### config.mk
export PLATFORM = asap7
export DESIGN_NAME = console_key_seq
export DESIGN_NICKNAME = d
export VERILOG_FILES = /design/src/rtl/console_key_seq.sv
export SDC_FILE = /design/constraint.sdc
export NUM_CORES = 1
export LEC_CHECK = 0
export BUFFER_PORTS_ARGS = -buffer_cell BUFx4_ASAP7_75t_R
export CAP_MARGIN = 25
export CORE_MARGIN = 3
export CORE_UTILIZATION = 50
export CORNER = TC
export CTS_CLUSTER_DIAMETER = 5
export DETAILED_ROUTE_END_ITERATION = 7
export GPL_TIMING_DRIVEN = 0
export HOLD_SLACK_MARGIN = 12.0
export PLACE_DENSITY = 0.69
export SYNTH_ARGS = -nofsm -noshare
export SYNTH_HDL_FRONTEND = slang
export SYNTH_SLANG_ARGS = --single-unit
### constraint.sdc
# times in ps, capacitances in fF
create_clock -name clk -period 499 [get_ports clk]
set_input_delay 149.7 -clock clk [delete_from_list [all_inputs] [get_ports clk]]
set_output_delay 149.7 -clock clk [all_outputs]
set_load 10 [all_outputs]
### src/rtl/console_key_seq.sv
// console_key_seq: queued console key presser. Commands (key, hold, gap) enter
// a small FIFO and are replayed one at a time as a key pulse followed by a
// release gap.
// Optional feature: define CONSOLE_KEY_SEQ_ABORT_EN to add the synchronous
// 'abort' input, which flushes the queue and returns to IDLE.
module console_key_seq #(
  parameter int unsigned NKEYS = 12,
  parameter int unsigned DEPTH = 4,
  parameter int unsigned CW    = 16,
  localparam int unsigned KW   = (NKEYS > 2) ? $clog2(NKEYS) : 1,
  localparam int unsigned AW   = $clog2(DEPTH),
  localparam int unsigned FW   = AW + 1
) (
  input  logic             clk,
  input  logic             reset_n,
`ifdef CONSOLE_KEY_SEQ_ABORT_EN
  input  logic             abort,
`endif
  input  logic             cmd_valid,
  output logic             cmd_ready,
  input  logic [KW-1:0]    cmd_key,
  input  logic [CW-1:0]    cmd_hold,
  input  logic [CW-1:0]    cmd_gap,
  output logic [NKEYS-1:0] keys,
  output logic             busy,
  output logic             done,
  output logic             err,
  output logic [FW-1:0]    fill
);

  localparam logic [1:0] IDLE = 2'd0;
  localparam logic [1:0] HOLD = 2'd1;
  localparam logic [1:0] GAP  = 2'd2;

  logic [1:0]       state_q, state_d;
  logic [CW-1:0]    cnt_q, cnt_d;
  logic [CW-1:0]    gap_q, gap_d;
  logic [NKEYS-1:0] keys_q, keys_d;
  logic             done_q, done_d;
  logic             err_q, err_d;
  logic             busy_q, busy_d;
  logic             ready_q, ready_d;
  logic [FW-1:0]    fill_q, fill_d;
  logic [AW-1:0]    wr_ptr_q, wr_ptr_d;
  logic [AW-1:0]    rd_ptr_q, rd_ptr_d;

  logic [KW-1:0]    mem_key_q  [DEPTH];
  logic [CW-1:0]    mem_hold_q [DEPTH];
  logic [CW-1:0]    mem_gap_q  [DEPTH];

  logic             push_c, pop_c, abort_c;
  logic [KW-1:0]    head_key_c;
  logic [CW-1:0]    head_hold_c, head_gap_c;

`ifdef CONSOLE_KEY_SEQ_ABORT_EN
  assign abort_c = abort;
`else
  assign abort_c = 1'b0;
`endif

  assign head_key_c  = mem_key_q[rd_ptr_q];
  assign head_hold_c = mem_hold_q[rd_ptr_q];
  assign head_gap_c  = mem_gap_q[rd_ptr_q];

  assign cmd_ready = ready_q;
  assign keys      = keys_q;
  assign busy      = busy_q;
  assign done      = done_q;
  assign err       = err_q;
  assign fill      = fill_q;

  // Next-state: sequencer FSM, FIFO bookkeeping and registered outputs
  always_comb begin
    state_d  = state_q;
    cnt_d    = cnt_q;
    gap_d    = gap_q;
    keys_d   = keys_q;
    done_d   = 1'b0;
    err_d    = 1'b0;
    pop_c    = 1'b0;
    push_c   = cmd_valid & ready_q;
    wr_ptr_d = wr_ptr_q;
    rd_ptr_d = rd_ptr_q;
    fill_d   = fill_q;

    case (state_q)
      IDLE: begin
        if (fill_q != '0) begin
          pop_c = 1'b1;
          if (32'(head_key_c) >= NKEYS) begin
            // Out-of-range key: report and stay idle, nothing is pressed
            err_d  = 1'b1;
            done_d = 1'b1;
          end else begin
            state_d = HOLD;
            cnt_d   = (head_hold_c == '0) ? CW'(1) : head_hold_c;
            gap_d   = head_gap_c;
            for (int unsigned i = 0; i < NKEYS; i++) begin
              keys_d[i] = (head_key_c == KW'(i));
            end
          end
        end
      end
      HOLD: begin
        if (cnt_q <= CW'(1)) begin
          keys_d = '0;
          if (gap_q == '0) begin
            state_d = IDLE;
            done_d  = 1'b1;
          end else begin
            state_d = GAP;
            cnt_d   = gap_q;
          end
        end else begin
          cnt_d = cnt_q - CW'(1);
        end
      end
      GAP: begin
        if (cnt_q <= CW'(1)) begin
          state_d = IDLE;
          done_d  = 1'b1;
        end else begin
          cnt_d = cnt_q - CW'(1);
        end
      end
      default: begin
        state_d = IDLE;
        keys_d  = '0;
      end
    endcase

    if (abort_c) begin
      state_d = IDLE;
      keys_d  = '0;
      done_d  = 1'b0;
      err_d   = 1'b0;
      pop_c   = 1'b0;
      push_c  = 1'b0;
    end

    if (push_c) wr_ptr_d = wr_ptr_q + AW'(1);
    if (pop_c)  rd_ptr_d = rd_ptr_q + AW'(1);
    case ({push_c, pop_c})
      2'b10:   fill_d = fill_q + FW'(1);
      2'b01:   fill_d = fill_q - FW'(1);
      default: fill_d = fill_q;
    endcase

    if (abort_c) begin
      wr_ptr_d = '0;
      rd_ptr_d = '0;
      fill_d   = '0;
    end

    ready_d = (fill_d != FW'(DEPTH));
    busy_d  = (state_d != IDLE) || (fill_d != '0);
  end

  // State and output registers, cleared asynchronously by reset_n
  always_ff @(posedge clk or negedge reset_n) begin
    if (!reset_n) begin
      state_q  <= IDLE;
      cnt_q    <= '0;
      gap_q    <= '0;
      keys_q   <= '0;
      done_q   <= 1'b0;
      err_q    <= 1'b0;
      busy_q   <= 1'b0;
      ready_q  <= 1'b0;
      fill_q   <= '0;
      wr_ptr_q <= '0;
      rd_ptr_q <= '0;
    end else begin
      state_q  <= state_d;
      cnt_q    <= cnt_d;
      gap_q    <= gap_d;
      keys_q   <= keys_d;
      done_q   <= done_d;
      err_q    <= err_d;
      busy_q   <= busy_d;
      ready_q  <= ready_d;
      fill_q   <= fill_d;
      wr_ptr_q <= wr_ptr_d;
      rd_ptr_q <= rd_ptr_d;
    end
  end

  // Command storage; contents are only meaningful below fill
  always_ff @(posedge clk) begin
    if (push_c) begin
      mem_key_q[wr_ptr_q]  <= cmd_key;
      mem_hold_q[wr_ptr_q] <= cmd_hold;
      mem_gap_q[wr_ptr_q]  <= cmd_gap;
    end
  end

endmodule

==> results of run 1 <==
## how the worst max path moves through the flow
stage                    from  endpoint  depth (start not counted)
global route          fill[0]   fill[0]                          2
detailed placement  cmd_valid      busy                          7
finish                fill[0]   fill[0]                          2
global placement    cmd_valid      busy                          7
floorplan           cmd_valid      busy                          6
CTS                   fill[0]   fill[0]                          2
## critical path, delay by kind of cell, from the launching register on
family / cells / cell delay (ps)
buffers and inverters: 2 / 77
flip-flops: 1 / 77
## power groups by stage
stage,Combinational (µW),Clock [µW],Sequential [µW]
2_1_floorplan,1020,0,1050
3_3_place_gp,1180,0,1070
3_5_place_dp,1190,0,1070
4_1_cts,1190,458,1060
5_1_grt,1250,476,1070
6_report,1200,455,1060
## cells in the mapped netlist, types with 7 or more instances
library cell and number:
OAI21x1 22, OR2x2 14, OA21x2 28, AND3x1 16
XNOR2x2 7, INVx1 121, NOR2x1 150, AO21x1 166
OR4x1 20, AO221x1 12, AO22x2 13, OA211x2 62
NAND2x1 71, DFFHQNx1 144, BUFx2 58, AND2x2 11
AND4x1 10, DFFASRHQNx1 57, OR3x1 24
## area by class of cell
cell class                      count  share of cell area, %
Tap cell                          122                   2.22
Timing Repair Buffer               57                   3.63
Inverter                          122                   3.34
Clock inverter                      8                  0.592
Sequential cell                   201                   39.7
Clock buffer                       45                   4.29
Tie cell                           57                   1.56
Buffer                             70                   3.57
Multi-Input combinational cell    663                   41.1
## registers in the layout, indices dropped and copies added (netlist names)
signal,count
cnt_q,16
mem_key_q,16
state_q,2
fill,3
cmd_ready,1
mem_hold_q,64
rd_ptr_q,2
busy,1
gap_q,16
keys,12
mem_gap_q,64
done,1
err,1
wr_ptr_q,2
## stage by stage
step / power (µW) / std cells / utilization (%) / setup WS [ps]
5_1_grt: 2800 / 1345 / 58.1 / 82.3
4_1_cts: 2710 / 1345 / 58.1 / 90.0
3_3_place_gp: 2260 / 1292 / 55.3 / 100
2_1_floorplan: 2070 / 1113 / - / 144
3_5_place_dp: 2270 / 1292 / 55.3 / 96.8
6_report: 2710 / 1345 / 58.1 / 93.5
## kinds of logic after synthesis
| kind of cell | after synthesis | synth area share (%) |
|---|---|---|
| AO/OA/AOI/OAI | 327 | 24.8 |
| adder cells (fa/ha/maj) | 1 | 0.145 |
| buffers and inverters | 192 | 7.87 |
| other | 1 | 0.0311 |
| flip-flops | 201 | 45.3 |
| AND/OR/NAND/NOR | 328 | 21.0 |
| XOR/XNOR | 7 | 0.799 |
## per-layer routing
layer	up-vias	wire length [µm]	track usage, %
M1	3802	-	-
M2	5443	1290	17.6
M3	569	1500	14.4
M4	82	353	2.17
M5	2	121	1.67
M6	0	2	0
M7	-	0	0
==> flow_summary_export.csv, run 1 <==
group,metric,value,unit
synth,async_flop_share,28.4,%
floorplanning,die_x,22.8,µm
layout,area.growth.synth_to_final,14.0,%
placed_design,gp_congestion,0.585,
layout,drive_above_1_share,27.3,%
placed_design,place_hpwl,2370,µm
pwr,leakage,0.127,µW
worst_hold_path,hold_path_end,"keys[9]",
clock_tree,post_cts.repair.setup_buffers,0,
routing,via_per_inst,7.36,
pwr,power.density,16900,nW/µm²
pwr,intPower,1730,µW
floorplanning,core_area,276,µm²
routing,ant_nets,0,
synth,synth_top_area_share,29.9,%
setup_path,critPathLaunchType,"register",
setup_path,r2r-start,"rd_ptr_q[0]",
layout,multiInputGateArea,65.8,µm²
pwr,sequentialPowerShare,39.1,%
clock_tree,clkTransAtPathRegs,16,ps
timing,period_needed,405,ps
synth,ys_seq_area_share,45.3,%
global_routing,grt_remaining_overflow,0,
setup_path,crit_fanout,5,
pwr,switchingPower,986,µW
pwr,swShare,36.4,%
floorplanning,dieArea,518,µm²
global_routing,grt_pass1_wl,4850,µm
timing,hold_ws,56.1,ps
pwr,clkPwrFrac,16.8,%
timing,hold_violations,0,
synth,yosys_warnings,1,
setup_path,slowest_stage,"DFFASRHQNx1",
clock_tree,cts.path.max_buffers,3,
timing,rsz0062_at_grt,"false",
floorplanning,initial_utilization,51.0,%
placed_design,place_area,152,µm²
clock_tree,post_cts_resize_count,0,
synth,synthesis.area,141,µm²
setup_path,timing.rr.end,"cnt_q[12]",
global_routing,track_usage,7.39,%
routing,drt_iter0_drc,241,
routing,vias,9898,
synth,yosysTopAreaCell,"DFFHQNx1",
layout,regArea,63.6,µm²
layout,mostFrequentLayoutCells,"166 x AO21x1, 150 x NOR2x1, 144 x DFFHQNx1",
timing,slew_headroom,52.4,%
pwr,power.share.combinational,44.2,%
worst_hold_path,hold_depth,1,
global_routing,grt_pass1_vias,8773,
clock_tree,numCtsBuffers,29,
clock_tree,cts.sinks,201,
synth,ys_ff_latch,201,
setup_path,worstSetupEndpointType,"primary output",
routing,drc_errors,0,
worst_hold_path,min-delay-start,"keys[9]",
floorplanning,die_h,22.8,µm
pwr,vdd_ir_drop_max,4510,µV
layout,nFillCells,1554,
global_routing,grt_max_degree,58,
worst_hold_path,hold_class,"register to register",
timing,setup_tns,0,ps
setup_path,worst-r2r-setup-slack,109,ps
timing,setup_viol,0,
clock_tree,htree_num_levels,1,
clock_tree,cts_root_buffer,"BUFx4",
setup_path,reg2reg_depth,9,
setup_path,max_stage_delay,77,ps
routing,wirelength,3260,µm
setup_path,crit_type,"register to primary output",
floorplanning,placementRows,61,
setup_path,path_cells,"INVx1, BUFx4",
setup_path,crit_arrival,256,ps
floorplanning,ios,58,
job,maxCapViolCount,0,
status,status,"completed",
clock_tree,cts_tree,"done",
layout,final_nets,1241,
routing,dr.pass1.iters,4,
setup_path,cp.required,349,ps
clock_tree,clock_latency,102,ps
synth,yosys-top-cells-area,"DFFHQNx1 30%, DFFASRHQNx1 15%, AO21x1 10%, NOR2x1 9.3%, OA211x2 5.1%",
synth,netlist_instances,1057,
placed_design,io_buffer_count,57,
timing,drv_slew,0,
synth,ys_types,41,
layout,final_common_cell,"AO21x1",
synth,synth_ff_type,"DFFHQNx1",
layout,final_area,160,µm²
timing,fin_worst_skew,10.7,ps
clock_tree,cts_hold_buffers,0,
layout,antenna_cells,0,
timing,max_freq,2470,MHz
routing,wl_per_cell,2.42,µm
synth,avgSynthCellArea,0.133,µm²
timing,worstMarginPinSlew,152,ps
timing,fin_crit_sh,81.3,%
(Power assumes the default switching activity.)
==> inputs of run 2 (changes only) <==
- clock period: 499 -> 392 ps (I/O delays scaled with it)
==> run 2 against run 1 <==
First-iteration DRC count is 12% higher. Hold slack lost 19 ps. Clock skew fell by 0.16 ps. Sequential cell count is the same. Global-route usage unchanged. Core utilization up 0.095 points.
==> flow_summary_export.csv, run 2 (synthesis gave the netlist of run 1 again) <==
group,metric,value,unit
status,status,"completed",
clock_tree,cts_tree,"done",
pwr,power,3460,µW
timing,setup_viol,0,
floorplanning,ios,58,
worst_hold_path,hold_class,"input port to asynchronous set/reset pin",
clock_tree,numCtsBuffers,29,
layout,post-route-util,58.2,%
clock_tree,post_cts.repair.setup_buffers,0,
clock_tree,post_cts_resize_count,0,
clock_tree,cts_root_buffer,"BUFx4",
placed_design,io_buffer_count,57,
timing,setup_tns,0,ps
global_routing,grt_remaining_overflow,0,
setup_path,slowest_stage,"DFFASRHQNx1",
routing,drc_errors,0,
setup_path,max_stage_delay,76,ps
routing,wl_per_cell,2.42,µm
setup_path,timing.rr.end,"cnt_q[12]",
setup_path,crit_type,"register to register",
setup_path,critPathBufInv,4,
timing,max_freq,2670,MHz
setup_path,path_delay_family,"buffers and inverters",
setup_path,cp.required,471,ps
floorplanning,die_h,22.8,µm
setup_path,worstSetupEndpointType,"register",
clock_tree,htree_num_levels,1,
layout,nFillCells,1553,
layout,final_nets,1244,
routing,dr.pass1.iters,4,
timing,hold_violations,0,
timing,slew_headroom,52.5,%
layout,reg_top3,"mem_gap_q x64, mem_hold_q x64",
setup_path,worst-path-stages,9,
placed_design,place_hpwl,2370,µm
timing,period_needed,374,ps
layout,area.growth.synth_to_final,14.2,%
clock_tree,cts.sinks,201,
clock_tree,clock_latency,102,ps
floorplanning,placementRows,61,
setup_path,crit_arrival,454,ps
timing,hold_ws,36.6,ps
pwr,power.density,21600,nW/µm²
pwr,leakage,0.127,µW
job,maxCapViolCount,0,
setup_path,worst-r2r-setup-slack,18,ps
setup_path,crit_fanout,10,
placed_design,gp_congestion,0.585,
timing,drv_slew,0,
timing,fin_crit_sh,95.4,%
floorplanning,dieArea,518,µm²
timing,fin_worst_skew,10.5,ps
timing,rsz0062_at_grt,"false",
placed_design,dp.cells,1292,
routing,via_per_inst,7.39,
routing,ant_nets,0,
floorplanning,initial_utilization,51.0,%
global_routing,track_usage,7.39,%
setup_path,critPathMostFrequentCell,"BUFx3",
setup_path,reg2reg_depth,9,
global_routing,grt_pass1_wl,4850,µm
layout,mostFrequentLayoutCells,"166 x AO21x1, 150 x NOR2x1, 144 x DFFHQNx1",
layout,antenna_cells,0,
routing,drt_iter0_drc,270,
global_routing,grt_max_degree,58,
timing,worstMarginPinSlew,152,ps
floorplanning,core_area,276,µm²
layout,drive_above_1_share,27.5,%
setup_path,path_cells,"INVx1, BUFx3, AO211x2, AOI22x1, OR2x2, BUFx3, NAND3x1, BUFx3, AO22x2",
layout,final_cells,1348,
routing,vias,9963,
pwr,vdd_ir_drop_max,5730,µV
clock_tree,cts_hold_buffers,0,
clock_tree,clkTransAtPathRegs,16,ps
clock_tree,cts.path.max_buffers,3,
setup_path,critPathLaunchType,"register",
routing,wirelength,3270,µm
floorplanning,die_x,22.8,µm
global_routing,grt_pass1_vias,8773,
setup_path,r2r-start,"rd_ptr_q[0]",
layout,final_common_cell,"AO21x1",
run 2: cell count changes in the layout (fill, tap and decap cells not counted), sizes merged:
cell / delta
BUF: +3
run 2: worst max path at each step:
stage                start        end  slack [ps]
2_1_floorplan    cmd_ready       busy          56
3_3_place_gp   rd_ptr_q[0]   cnt_q[4]          13
3_5_place_dp   rd_ptr_q[0]  cnt_q[12]          12
4_1_cts        rd_ptr_q[0]  cnt_q[12]           6
5_1_grt            fill[0]    fill[0]           7
6_report       rd_ptr_q[0]  cnt_q[12]          18
run 2: final cells by class:
class / count / area [µm²] / area share, %
Buffer: 70 / 5.72 / 3.56
Clock buffer: 45 / 6.87 / 4.28
Clock inverter: 8 / 0.948 / 0.591
Inverter: 122 / 5.35 / 3.34
Multi-Input combinational cell: 663 / 65.8 / 41.0
Sequential cell: 201 / 63.6 / 39.6
Tap cell: 122 / 3.56 / 2.22
Tie cell: 57 / 2.49 / 1.55
Timing Repair Buffer: 60 / 6.08 / 3.79
run 2: power by group:
group,internal (µW),switching (µW)
Combinational,753,783
Sequential,1120,233
Clock,336,243
run 2: metal layers:
metal  track usage, %  vias up  routed length, µm
M3               14.4      581               1500
M5               1.67        0                114
M1                  -     3808                  -
M2               17.6     5493               1290
M7                  0        -                  0
M6                  0        0                  0
M4               2.17       81                359
run 2: stage by stage:
step	worst slack (ps)	cell area, µm²
CTS	6.33	160
global route	7.44	160
floorplan	55.7	143
detailed placement	11.7	152
finish	17.9	160
global placement	13.1	152
run 2: worst reg2reg max path, delay by kind of cell (launching register included):
| family | cells | stage delay [ps] |
|---|---|---|
| AOI/OAI and AO/OA | 3 | 83 |
| buffers and inverters | 4 | 125 |
| DFF | 1 | 76 |
| and+or+nand+nor | 2 | 69 |
